--- src/rtl/oam_sprite_evaluator_pkg.sv ---
// Shared types and constants for the sprite OAM evaluator, the OAM storage
// and the line-buffer interface.
package madnes_oam_pkg;

  localparam int OAM_ENTRIES = 64;
  localparam int OAM_ADDR_W  = 6;
  localparam int ATTR_VFLIP  = 7;

  typedef struct packed {
    logic [7:0] x;
    logic [7:0] attr;
    logic [7:0] tile;
    logic [7:0] y;
  } oam_entry_t;

  typedef enum logic [0:0] {
    ST_IDLE = 1'b0,
    ST_SCAN = 1'b1
  } eval_state_t;

endpackage

--- src/rtl/oam_sprite_evaluator_if.sv ---
// OAM read port plus line sprite buffer write port between the evaluator
// (master) and the memories it talks to (slave).
interface oam_sprite_evaluator_if;
  import madnes_oam_pkg::*;

  // oam_read_data answers oam_read_addr in the same cycle. sprite_we is a
  // one-cycle write strobe qualifying slot/entry/row; there is no back-pressure.
  logic [OAM_ADDR_W-1:0] oam_read_addr;
  logic [31:0]           oam_read_data;
  logic                  sprite_we;
  logic [2:0]            sprite_slot;
  logic [31:0]           sprite_entry;
  logic [3:0]            sprite_row;

  modport master (
    output oam_read_addr,
    input  oam_read_data,
    output sprite_we,
    output sprite_slot,
    output sprite_entry,
    output sprite_row
  );

  modport slave (
    input  oam_read_addr,
    output oam_read_data,
    input  sprite_we,
    input  sprite_slot,
    input  sprite_entry,
    input  sprite_row
  );

endinterface

--- src/rtl/oam_sprite_evaluator_range_check.sv ---
// Combinational vertical hit test of one OAM entry against a scanline,
// producing the row inside the sprite after optional vertical flip.
module sprite_range_check #(
  parameter int SPRITE_HEIGHT = 8
) (
  input  logic [7:0] scanline,
  input  logic [7:0] y,
  input  logic       vflip,
  output logic       hit,
  output logic [3:0] row
);

  logic [8:0] diff;
  logic [3:0] row_raw;

  // The 9th bit catches y above the scanline, so sprites never wrap past 255.
  always_comb begin
    diff    = {1'b0, scanline} - {1'b0, y};
    hit     = (diff[8] == 1'b0) && (diff < 9'(SPRITE_HEIGHT));
    row_raw = diff[3:0];
    row     = vflip ? (4'(SPRITE_HEIGHT - 1) - row_raw) : row_raw;
  end

endmodule

--- src/rtl/oam_sprite_evaluator.sv ---
// Per-scanline sprite evaluator: scans all OAM entries in fixed 64 cycles and
// writes up to MAX_SPRITES hits into the line sprite buffer.
module oam_sprite_evaluator
  import madnes_oam_pkg::*;
#(
  parameter int NUM_ENTRIES   = 64,
  parameter int MAX_SPRITES   = 8,
  parameter int SPRITE_HEIGHT = 8
) (
  input  logic                   clk,
  input  logic                   reset_n,
  input  logic                   start,
  input  logic [7:0]             scanline,
  oam_sprite_evaluator_if.master oam_bus,
  output logic [3:0]             sprite_count,
  output logic                   overflow,
  output logic                   busy,
  output logic                   done,
  output eval_state_t            dbg_state
);

  localparam logic [OAM_ADDR_W-1:0] LAST_ADDR = OAM_ADDR_W'(NUM_ENTRIES - 1);
  localparam logic [3:0]            MAX_CNT   = 4'(MAX_SPRITES);

  eval_state_t           state_q, state_d;
  logic [7:0]            scanline_q, scanline_d;
  logic [OAM_ADDR_W-1:0] addr_q, addr_d;
  logic [3:0]            count_q, count_d;
  logic                  overflow_q, overflow_d;
  logic                  we_q, we_d;
  logic [2:0]            slot_q, slot_d;
  logic [31:0]           entry_q, entry_d;
  logic [3:0]            row_q, row_d;
  logic                  done_q, done_d;

  oam_entry_t ent;
  logic       hit;
  logic [3:0] hit_row;

  assign ent = oam_entry_t'(oam_bus.oam_read_data);

  sprite_range_check #(
    .SPRITE_HEIGHT(SPRITE_HEIGHT)
  ) u_range_check (
    .scanline (scanline_q),
    .y        (ent.y),
    .vflip    (ent.attr[ATTR_VFLIP]),
    .hit      (hit),
    .row      (hit_row)
  );

  always_ff @(posedge clk or negedge reset_n) begin
    if (!reset_n) begin
      state_q    <= ST_IDLE;
      scanline_q <= '0;
      addr_q     <= '0;
      count_q    <= '0;
      overflow_q <= 1'b0;
      we_q       <= 1'b0;
      slot_q     <= '0;
      entry_q    <= '0;
      row_q      <= '0;
      done_q     <= 1'b0;
    end else begin
      state_q    <= state_d;
      scanline_q <= scanline_d;
      addr_q     <= addr_d;
      count_q    <= count_d;
      overflow_q <= overflow_d;
      we_q       <= we_d;
      slot_q     <= slot_d;
      entry_q    <= entry_d;
      row_q      <= row_d;
      done_q     <= done_d;
    end
  end

  always_comb begin
    state_d    = state_q;
    scanline_d = scanline_q;
    addr_d     = addr_q;
    count_d    = count_q;
    overflow_d = overflow_q;
    we_d       = 1'b0;
    slot_d     = slot_q;
    entry_d    = entry_q;
    row_d      = row_q;
    done_d     = 1'b0;
    case (state_q)
      ST_IDLE: begin
        if (start) begin
          state_d    = ST_SCAN;
          scanline_d = scanline;
          addr_d     = '0;
          count_d    = '0;
          overflow_d = 1'b0;
        end
      end
      ST_SCAN: begin
        if (hit) begin
          if (count_q < MAX_CNT) begin
            we_d    = 1'b1;
            slot_d  = count_q[2:0];
            entry_d = ent;
            row_d   = hit_row;
            count_d = count_q + 4'd1;
          end else begin
            overflow_d = 1'b1;
          end
        end
        // No early exit: every line costs exactly NUM_ENTRIES cycles.
        addr_d = addr_q + 1'b1;
        if (addr_q == LAST_ADDR) begin
          state_d = ST_IDLE;
          done_d  = 1'b1;
        end
      end
      default: state_d = ST_IDLE;
    endcase
  end

  assign oam_bus.oam_read_addr = addr_q;
  assign oam_bus.sprite_we     = we_q;
  assign oam_bus.sprite_slot   = slot_q;
  assign oam_bus.sprite_entry  = entry_q;
  assign oam_bus.sprite_row    = row_q;
  assign sprite_count          = count_q;
  assign overflow              = overflow_q;
  assign busy                  = (state_q == ST_SCAN);
  assign done                  = done_q;
  assign dbg_state             = state_q;

endmodule

--- src/flat_wrapper.sv ---
// flat-port wrapper written by rule: the top's interface ports become plain ports
module oam_sprite_evaluator_flat import madnes_oam_pkg::*;
#(
  parameter int NUM_ENTRIES   = 64,
  parameter int MAX_SPRITES   = 8,
  parameter int SPRITE_HEIGHT = 8
)
  (clk, reset_n, start, scanline, sprite_count, overflow, busy, done, dbg_state, oam_bus_oam_read_addr, oam_bus_oam_read_data, oam_bus_sprite_we, oam_bus_sprite_slot, oam_bus_sprite_entry, oam_bus_sprite_row);
  oam_sprite_evaluator_if oam_bus_i ();
  input  logic clk;
  input  logic reset_n;
  input  logic start;
  input  logic [7:0] scanline;
  output logic [3:0] sprite_count;
  output logic overflow;
  output logic busy;
  output logic done;
  output eval_state_t dbg_state;
  output wire logic [$bits(oam_bus_i.oam_read_addr)-1:0] oam_bus_oam_read_addr;
  input wire logic [$bits(oam_bus_i.oam_read_data)-1:0] oam_bus_oam_read_data;
  output wire logic [$bits(oam_bus_i.sprite_we)-1:0] oam_bus_sprite_we;
  output wire logic [$bits(oam_bus_i.sprite_slot)-1:0] oam_bus_sprite_slot;
  output wire logic [$bits(oam_bus_i.sprite_entry)-1:0] oam_bus_sprite_entry;
  output wire logic [$bits(oam_bus_i.sprite_row)-1:0] oam_bus_sprite_row;
  assign oam_bus_oam_read_addr = oam_bus_i.oam_read_addr;
  assign oam_bus_i.oam_read_data = oam_bus_oam_read_data;
  assign oam_bus_sprite_we = oam_bus_i.sprite_we;
  assign oam_bus_sprite_slot = oam_bus_i.sprite_slot;
  assign oam_bus_sprite_entry = oam_bus_i.sprite_entry;
  assign oam_bus_sprite_row = oam_bus_i.sprite_row;
  oam_sprite_evaluator #(.NUM_ENTRIES(NUM_ENTRIES), .MAX_SPRITES(MAX_SPRITES), .SPRITE_HEIGHT(SPRITE_HEIGHT)) u_core (.clk(clk), .reset_n(reset_n), .start(start), .scanline(scanline), .oam_bus(oam_bus_i), .sprite_count(sprite_count), .overflow(overflow), .busy(busy), .done(done), .dbg_state(dbg_state));
endmodule
--- config.mk ---
export PLATFORM = asap7
export DESIGN_NAME = oam_sprite_evaluator_flat
export DESIGN_NICKNAME = d
export VERILOG_FILES = /design/src/rtl/oam_sprite_evaluator_pkg.sv /design/src/rtl/oam_sprite_evaluator_if.sv /design/src/rtl/oam_sprite_evaluator_range_check.sv /design/src/rtl/oam_sprite_evaluator.sv /design/src/flat_wrapper.sv
export SDC_FILE = /design/constraint.sdc
export NUM_CORES = 1
export LEC_CHECK = 0
export ABC_CLOCK_PERIOD_IN_PS = 850
export CAP_MARGIN = 0
export CORE_MARGIN = 1
export CORE_UTILIZATION = 40
export CORNER = TC
export CTS_BUF_LIST = BUFx16f_ASAP7_75t_R
export DETAILED_ROUTE_END_ITERATION = 10
export DONT_BUFFER_PORTS = 1
export PLACE_DENSITY_LB_ADDON = 0.08
export SETUP_SLACK_MARGIN = 5.0
export SYNTH_ARGS = -nofsm -noshare
export SYNTH_HDL_FRONTEND = slang
export SYNTH_SLANG_ARGS = --single-unit
--- constraint.sdc ---
# times in ps, capacitances in fF
create_clock -name clk -period 850 [get_ports clk]
set_input_delay 170 -clock clk [delete_from_list [all_inputs] [get_ports clk]]
set_output_delay 170 -clock clk [all_outputs]
set_load 3 [all_outputs]
==> results of run 1 <==
state kept, by name (all words and copies together), names as in the netlist, 3 cells and up:
| name | count |
|---|---|
| u_core.oam_bus.oam_read_addr | 6 |
| u_core.oam_bus.sprite_entry | 32 |
| u_core.sprite_count | 4 |
| u_core.oam_bus.sprite_slot | 3 |
| u_core.scanline_q | 8 |
| u_core.oam_bus.sprite_row | 4 |
how the worst max path moves through the flow:
stage | from | end | slack, ps | depth (start not counted)
after global placement | oam_bus_oam_read_data[0] | u_core.oam_bus.sprite_entry[5]$_DFFE_PN0P_ | 232 | 9
after global routing | oam_bus_oam_read_data[0] | u_core.oam_bus.sprite_entry[7]$_DFFE_PN0P_ | 236 | 9
final | oam_bus_oam_read_data[0] | u_core.oam_bus.sprite_entry[7]$_DFFE_PN0P_ | 260 | 9
after floorplan | oam_bus_oam_read_data[0] | u_core.oam_bus.sprite_entry[14]$_DFFE_PN0P_ | 376 | 11
after CTS | oam_bus_oam_read_data[0] | u_core.oam_bus.sprite_entry[10]$_DFFE_PN0P_ | 276 | 9
after detailed placement | oam_bus_oam_read_data[0] | u_core.oam_bus.sprite_entry[4]$_DFFE_PN0P_ | 227 | 9
worst register-to-register path, stage by stage, from the launching register on:
cell and delay (ps):
DFFASRHQNx1 74, NAND2x1 28, FAx1 30, MAJx2 41, OAI21x1 18, XNOR2x2 37
AND5x1 23, OA211x2 85, NAND2x2 142, AO21x2 57
through the flow:
step	total power, mW	std cells	setup WS [ps]	instance area [um2]	util, %
global route	0.304	460	236	53.3	47.1
floorplan	0.176	384	376	49.5	-
finish	0.294	460	260	53.3	47.1
detailed placement	0.182	444	227	50.0	44.2
global placement	0.182	444	232	50.0	44.2
CTS	0.297	460	276	53.3	47.1
layout make-up:
| cell class | count | area, um2 | share of cell area (%) |
|---|---|---|---|
| timing repair buffer | 1 | 0.0875 | 0.164 |
| tie | 61 | 2.67 | 5.00 |
| tap | 78 | 2.27 | 4.27 |
| clock buffer | 9 | 2.89 | 5.41 |
| inverter | 60 | 2.67 | 5.00 |
| sequential | 61 | 23.1 | 43.4 |
| multi-input combinational | 183 | 19.2 | 36.0 |
| clock inverter | 7 | 0.423 | 0.793 |
per-layer routing:
| metal | part of all wire (%) | routed length (um) | vias up |
|---|---|---|---|
| M2 | 40 | 363 | 1628 |
| M5 | 7.7 | 70 | 0 |
| M6 | 0 | 0 | 0 |
| M7 | 0 | 0 | - |
| M4 | 10 | 92 | 66 |
| M1 | - | - | 1099 |
| M3 | 42 | 386 | 186 |
placed cells by master, fill, tap and decap left out, types with 6 or more instances in the layout:
cell	instances
AOI21x1	6
AND2x2	10
DFFASRHQNx1	61
AO21x2	34
INVx2	6
NAND2x1	6
BUFx16f	9
AND3x1	44
TIEHIx1	61
NOR2x1	11
INVx1	59
XOR2x2	6
AO21x1	16
XNOR2x2	8
OA211x2	6
power groups by stage:
stage	Clock [mW]	Sequential [mW]	Combinational (mW)
floorplan	0	0.109	0.0675
global placement	0	0.111	0.0713
detailed placement	0	0.111	0.0715
CTS	0.116	0.109	0.0719
global route	0.119	0.110	0.0745
finish	0.114	0.109	0.0707
logic make-up after synthesis:
kind of cell,count (synthesis)
flip-flops,61
AND/OR/NAND/NOR,84
adder cells (fa/ha/maj),5
buffers and inverters,79
AO/OA/AOI/OAI,80
other,1
XOR/XNOR,14
==> flow_summary.rst, run 1 <==
.. list-table::
   :header-rows: 1

   * - Metric
     - Value
   * - Run status
     - finished clean
   * - Maximum fanout encountered on the critical timing path
     - 44
   * - Maximum buffer depth of the clock tree
     - 2
   * - Critical R2R Capture
     - u_core.oam_bus.sprite_entry[3]$_DFFE_PN0P_
   * - Area contributors post-synth
     - DFFASRHQNx1 (49%), AND3x1 (8.2%), AO21x2 (7.4%), INVx1 (5.5%), AO21x1 (3.0%)
   * - Setup Skew
     - between 3 and 4 ps
   * - Count of pins over their slew limit
     - 0
   * - Depth of the CTS H-tree
     - 3
   * - Number of warnings printed during yosys synthesis
     - 1
   * - Fraction of M3 tracks used by global routing
     - 11.9%
   * - Maximum achievable frequency
     - 1690 MHz
   * - Power density over the cells
     - between 5000 and 6000 mW/mm2
   * - Cells along the critical path
     - NAND2x1 > FAx1 > MAJx2 > OAI21x1 > XNOR2x2 > AND5x1 > OA211x2 > NAND2x2 > AO21x2
   * - Clock latency at the later pin of the worst-skew pair
     - 46 ps
   * - Min Tclk post-route
     - 590 ps
   * - Post-synthesis instance area
     - between 40 and 50 um2
   * - Post-synthesis sequential area ratio
     - about 49%
   * - Starting density of the core
     - roughly two fifths
   * - Sequential power share
     - 37.1%
   * - Worst hold path startpoint
     - u_core.oam_bus.sprite_slot[0]$_DFFE_PN0P_
   * - Gr busiest metal
     - M2
   * - Largest family of logic cells by synthesized area
     - compound AO/OA/AOI/OAI gates
   * - All-layer global routing usage
     - 6.81%
   * - Cells after synthesis
     - ~320
   * - Post-synthesis xor/xnor area fraction
     - under 10%
   * - IO Count
     - 97
   * - Routed Wire Length
     - approximately 910 um
   * - P_leak
     - between 30 and 40 nW
   * - Setup repair bufs after CTS
     - 0
   * - Num rows
     - 39
   * - Placeable core area
     - about 110 um2
   * - Cts-stage hold buffer count
     - 0
   * - Total number of vias
     - between 2,000 and 3,000
   * - Number of antenna-violating nets in the routed design
     - 0
   * - Placer's final routability congestion estimate
     - 0.524
   * - Setup_tns
     - 0 ps
   * - Grt M2 use
     - 15.3%
   * - Area grow syn2layout
     - 13.8%
   * - Most used standard cell by instance count after synthesis
     - DFFASRHQNx1
   * - Number of nets in the layout
     - 421
   * - Final setup violation count
     - 0
   * - Pin count of the biggest net entering global routing
     - 62
   * - Post-synthesis adder-cell area fraction
     - 1.56%
   * - Final count of hold timing violations
     - 0
   * - Mean instance size in the synthesized netlist
     - 0.145 um2
   * - Reg2Reg Setup Slack
     - just under 300 ps
   * - Synth unique cells
     - 34
   * - DRT iter0 DRCs
     - 82
   * - Unrepaired setup endpoints after global routing
     - false
   * - Flip-flop and latch count after synthesis
     - 61
   * - Post-synth top flop
     - DFFASRHQNx1
   * - Delay-heaviest family, CP
     - simple AND/OR/NAND/NOR gates
   * - Transition at the pin with the smallest max-transition slack
     - 186 ps
   * - Slowest stage cell, crit path
     - NAND2x2
   * - Register-to-Register Path Depth
     - 9
   * - Switching share of total power
     - 31.8%
   * - Critical Path RT
     - 874 ps
   * - Worst-case hold path end point
     - u_core.oam_bus.sprite_slot[0]$_DFFE_PN0P_
   * - Post_cts resized
     - 0
   * - Inserted Clock Buffers
     - 9
   * - Layout fillers
     - 629
   * - Root cell of the clock tree
     - BUFx16f
   * - TritonCTS clock tree
     - built
   * - Share of the synthesized area in the top cell type
     - 49.4%
   * - Average wire length per cell after detail routing
     - ~2.0 um
   * - Data arrival, critical path
     - 614 ps
   * - Ratio of cells with drive above 1 in the final layout
     - between 20% and 30%
   * - Nature of the critical path endpoint
     - flop
   * - DRC errors left
     - 0
   * - Share of the synthesized area in compound gates (AO/OA/AOI/OAI)
     - 18.6%
   * - Cell count of the worst hold path
     - 1
   * - Part of the cycle the worst path needs
     - a little over two thirds
   * - Simple-gate share of the synthesized area
     - 16.0%
   * - Total die area
     - ~160 um2
   * - Number of diodes
     - 0
   * - Startpoint class of the critical path
     - input port
   * - Die outline width
     - 12.8 um
   * - Clock transition time at the flip-flop clock pins of the worst setup and hold paths
     - 9 ps
   * - Yosys top cell by area
     - DFFASRHQNx1
   * - Global route overflow
     - 0
   * - Crit path largest cell delay
     - 123 ps
   * - Via count of the first global-routing pass
     - 2,627
   * - HP Class
     - flop to flop
   * - Buffers plus inverters on the worst setup path
     - 0
   * - Relative slew slack
     - 41.8%
   * - Number of clock sinks
     - 61
   * - Internal portion of total power
     - 0.201 mW
   * - Post-synth top cells
     - DFFASRHQNx1 (61), INVx1 (59), AND3x1 (44)
   * - Max-cap check violation count
     - 0
   * - Vertical die dimension
     - 12.8 um
   * - Post-route worst hold slack
     - just under 60 ps
   * - Largest voltage drop on the vdd net
     - between 2000 and 3000 uV
   * - Power share of the clock group
     - between 30 and 40%
   * - Port buffer count
     - 0
   * - Vias per cell
     - 6.48
   * - Combinational fraction of design power
     - 24.1%
   * - Classification of the worst setup path
     - input port to flop
   * - Detailed placement HPWL
     - about 630 um
   * - Wire length of the first global-routing pass
     - between 1 and 1.5 mm
   * - Share of flip-flops with an asynchronous set or reset
     - 100%
   * - Worst reg2reg startpoint
     - u_core.scanline_q[0]$_DFFE_PN0P_
   * - Power spent charging and discharging nets
     - 0.0934 mW
   * - Global routing M4 resource utilization
     - 2.87%
   * - Number of iterations in the first detailed-routing pass
     - 3
Power figures use the tool's default switching activity.
==> run 2, diff against run 1 <==
--- a/config.mk
+++ b/config.mk
@@ -5,7 +5,8 @@
 export SDC_FILE = /design/constraint.sdc
 export NUM_CORES = 1
 export LEC_CHECK = 0
-export ABC_CLOCK_PERIOD_IN_PS = 850
+export ABC_AREA = 1
+export ABC_CLOCK_PERIOD_IN_PS = 540
 export CAP_MARGIN = 0
 export CORE_MARGIN = 1
 export CORE_UTILIZATION = 40
==> constraint.sdc (replaced) <==
# times in ps, capacitances in fF
create_clock -name clk -period 540 [get_ports clk]
set_input_delay 108 -clock clk [delete_from_list [all_inputs] [get_ports clk]]
set_output_delay 108 -clock clk [all_outputs]
set_load 3 [all_outputs]
==> run 2 against run 1 <==
Compared with the run above: largest power group is now combinational logic; worst hold slack worse by 19 ps; synthesized cell count rose by 12%; sequential share of layout area fell by 5.2 points; sequential cell count unchanged; via count up 4.1%; non-clock buffer count is 2 higher; global-route usage fell by 0.11 points; clock-buffer cell count is the same.
==> flow_summary.rst, run 2 <==
.. list-table::
   :header-rows: 1

   * - Metric
     - Value
   * - Combinational fraction of design power
     - 44.4%
   * - M3 wirelength from detailed routing
     - 397 um
   * - Port buffer count
     - 0
   * - HP Class
     - input port to asynchronous set/reset pin
   * - Placeable core area
     - 131 um2
   * - M2 wire length
     - roughly 390 um
   * - Sequential power share
     - approximately 34%
   * - Area contributors post-synth
     - DFFASRHQNx1 (43%), NAND3x1 (13%), OAI21x1 (11%), NOR2x1 (6.0%), INVx1 (5.4%)
   * - Final setup slack of the worst path
     - 84.4 ps
   * - Setup repair bufs after CTS
     - 0
   * - Cells along the critical path
     - INVx1 > FAx1 > INVx1 > NAND2x1 > OAI21x1 > AOI21x1 > XOR2x2 > NAND2x1 > NOR2x2 > BUFx3 > NAND3x1 > OAI21x1
   * - Relative slew slack
     - between 30% and 40%
   * - Most frequent standard cell in the layout excluding fill and tap cells
     - INVx1
   * - DRT iter0 DRCs
     - 14
   * - Vias per cell
     - about 6
   * - Layout fillers
     - about 690
   * - Crit path largest cell delay
     - 78 ps
   * - Flip-flop and latch count after synthesis
     - 61
   * - Post-synthesis xor/xnor area fraction
     - 6.35%
   * - Maximum fanout encountered on the critical timing path
     - 42
   * - Post-synthesis adder-cell area fraction
     - 0.380%
   * - Routed Wire Length
     - a little under 1 mm
   * - Delay-heaviest family, CP
     - buffers and inverters
   * - Nature of the critical path endpoint
     - flop
   * - Post-synth top flop
     - DFFASRHQNx1
   * - Root cell of the clock tree
     - BUFx16f
   * - Post-synthesis sequential area ratio
     - between 40% and 50%
   * - Clock transition time at the flip-flop clock pins of the worst setup and hold paths
     - around 10 ps
   * - Cells after synthesis
     - 362
   * - Sequential standard cell area
     - 23.1 um2
   * - Synth unique cells
     - 28
   * - Simple-gate share of the synthesized area
     - 24.8%
   * - Largest register FFs
     - 32
   * - Most used standard cell by instance count after synthesis
     - INVx1
   * - Die outline width
     - 13.6 um
   * - Post_cts resized
     - 0
   * - Commonest non-fill, non-tap cells in the layout
     - INVx1 (68), DFFASRHQNx1 (61), TIEHIx1 (61)
   * - Number of warnings printed during yosys synthesis
     - 1
   * - Placer's final routability congestion estimate
     - 0.544
   * - Final setup violation count
     - 0
   * - Setup Skew
     - 4.68 ps
   * - Multi-input combinational cell area
     - 25.7 um2
   * - Via count of the first global-routing pass
     - between 3,000 and 4,000
   * - Share of the synthesized area in compound gates (AO/OA/AOI/OAI)
     - about 16%
   * - Largest voltage drop on the vdd net
     - 3120 uV
   * - Placed Instance Area
     - 57.2 um2
   * - Total die area
     - 185 um2
   * - Largest family of logic cells by synthesized area
     - simple AND/OR/NAND/NOR gates
   * - Number of clock sinks
     - 61
   * - Average wire length per cell after detail routing
     - 1.91 um
   * - Part of the cycle the worst path needs
     - 84.4%
   * - Maximum achievable frequency
     - 2190 MHz
   * - Final count of hold timing violations
     - 0
   * - Startpoint class of the critical path
     - flop
   * - Starting density of the core
     - between 40% and 50%
   * - Power share of the clock group
     - between 20% and 30%
   * - Pin count of the biggest net entering global routing
     - between 60 and 70
   * - Min Tclk post-route
     - 456 ps
   * - Cts-stage hold buffer count
     - 0
   * - Switching share of total power
     - 43.3%
   * - IO Count
     - 97
   * - Post-synthesis instance area
     - ~54 um2
   * - Transition at the pin with the smallest max-transition slack
     - 206 ps
   * - Share of flip-flops with an asynchronous set or reset
     - 100%
   * - Slowest stage cell, crit path
     - BUFx3
   * - Setup_tns
     - 0 ps
   * - Inserted Clock Buffers
     - 9
   * - Internal portion of total power
     - 0.468 mW
   * - Clock latency at the later pin of the worst-skew pair
     - slightly below 50 ps
   * - Data arrival, critical path
     - 496 ps
   * - M4 wire length
     - 99 um
   * - All-layer global routing usage
     - about 6.7%
   * - Number of diodes
     - 0
   * - Final non-filler cell area
     - 60.5 um2
   * - Max-cap check violation count
     - 0
   * - Post-synth top cells
     - INVx1 (66), DFFASRHQNx1 (61), OAI21x1 (51)
   * - Detailed placement HPWL
     - 726 um
   * - Buffers plus inverters on the worst setup path
     - 3
   * - Number of antenna-violating nets in the routed design
     - 0
   * - Depth of the CTS H-tree
     - 3
   * - Post-route worst hold slack
     - about 39 ps
   * - Power density over the cells
     - 13,700 mW/mm2
   * - Critical Path RT
     - between 500 and 600 ps
   * - Total power draw
     - 0.827 mW
   * - Global route overflow
     - 0
   * - Unrepaired setup endpoints after global routing
     - false
   * - Mean instance size in the synthesized netlist
     - 0.148 um2
   * - Power spent charging and discharging nets
     - 0.358 mW
   * - Num rows
     - 42
   * - Classification of the worst setup path
     - flop to flop
   * - Post-Route Utilization
     - between 40 and 50%
   * - Count of pins over their slew limit
     - 0
   * - Yosys top cell by area
     - DFFASRHQNx1
   * - Number of nets in the layout
     - 459
   * - Placed cells
     - 488
   * - Vertical die dimension
     - 13.6 um
   * - TritonCTS clock tree
     - built
   * - Post-Layout Cell Count
     - 504
   * - P_leak
     - 38.6 nW
   * - Total number of vias
     - 3,100
   * - Run status
     - finished clean
   * - Number of iterations in the first detailed-routing pass
     - 3
   * - Ratio of cells with drive above 1 in the final layout
     - 12.1%
   * - Area grow syn2layout
     - 12.7%
   * - Maximum buffer depth of the clock tree
     - 2
   * - DRC errors left
     - 0
   * - Placement Setup Slack
     - 67.6 ps
   * - Share of the synthesized area in the top cell type
     - between 40% and 50%
   * - Wire length of the first global-routing pass
     - 1.52 mm
==> run 2: cell types whose count changed after synthesis, moves of 5 or more <==
cell     delta
NOR2x1     +26
INVx1       +7
AO21x1      -7
NAND3x1    +44
XOR2x2      +5
OAI21x1    +49
AO21x2     -34
OA211x2     -5
AND3x1     -43
AND2x2      -5
NAND2x1    +13
==> run 2: final timing paths <==
kind | from | to | slack [ps] | cells after the start
min in group clk | u_core.oam_bus.sprite_entry[24]$_DFFE_PN0P_ | u_core.oam_bus.sprite_entry[24]$_DFFE_PN0P_ | 56 | 1
max in group asynchronous | reset_n | u_core.oam_bus.sprite_entry[16]$_DFFE_PN0P_ | 472 | 0
min | reset_n | u_core.oam_bus.sprite_entry[9]$_DFFE_PN0P_ | 39 | 0
min reg2reg | u_core.oam_bus.sprite_entry[24]$_DFFE_PN0P_ | u_core.oam_bus.sprite_entry[24]$_DFFE_PN0P_ | 56 | 1
max | u_core.scanline_q[1]$_DFFE_PN0P_ | u_core.oam_bus.sprite_entry[15]$_DFFE_PN0P_ | 84 | 12
max reg2reg | u_core.scanline_q[1]$_DFFE_PN0P_ | u_core.oam_bus.sprite_entry[15]$_DFFE_PN0P_ | 84 | 12
==> run 2: logic make-up after synthesis <==
group                      after synthesis
and+or+nand+nor                        112
buffers and inverters                   89
AOI/OAI and AO/OA                       77
DFF                                     61
xor gates and xnor gates                21
adders and majority gates                1
other                                    1
==> run 2: per-layer routing <==
layer,track usage (%),vias to the layer above,part of all wire (%)
M1,-,1164,-
M2,14.7,1716,40
M3,11.4,154,41
M4,3.69,66,10
M5,3.74,0,8.1
M6,0,0,0
M7,0,-,0
==> run 2: layout make-up <==
type | instances | area share [%]
Tap cell | 84 | 4.05
Timing Repair Buffer | 3 | 0.530
Tie cell | 61 | 4.41
Clock buffer | 9 | 4.77
Sequential cell | 61 | 38.2
Multi-Input combinational cell | 211 | 42.4
Inverter | 68 | 4.96
Clock inverter | 7 | 0.698
==> run 2: worst register-to-register path, delay by kind of cell (launching register included) <==
kind                       cells  stage delay (ps)
and+or+nand+nor                4              119
AOI/OAI and AO/OA              3               53
DFF                            1               67
xor gates and xnor gates       1               31
buffers and inverters          3              132
adders and majority gates      1               46
==> run 2: power by group through the flow <==
stage                     clock [mW]  sequential, mW  combinational [mW]
after floorplan                    0           0.270               0.360
after global placement             0           0.283               0.371
after detailed placement           0           0.283               0.372
after CTS                      0.183           0.281               0.373
after global routing           0.188           0.286               0.388
final                          0.180           0.280               0.367
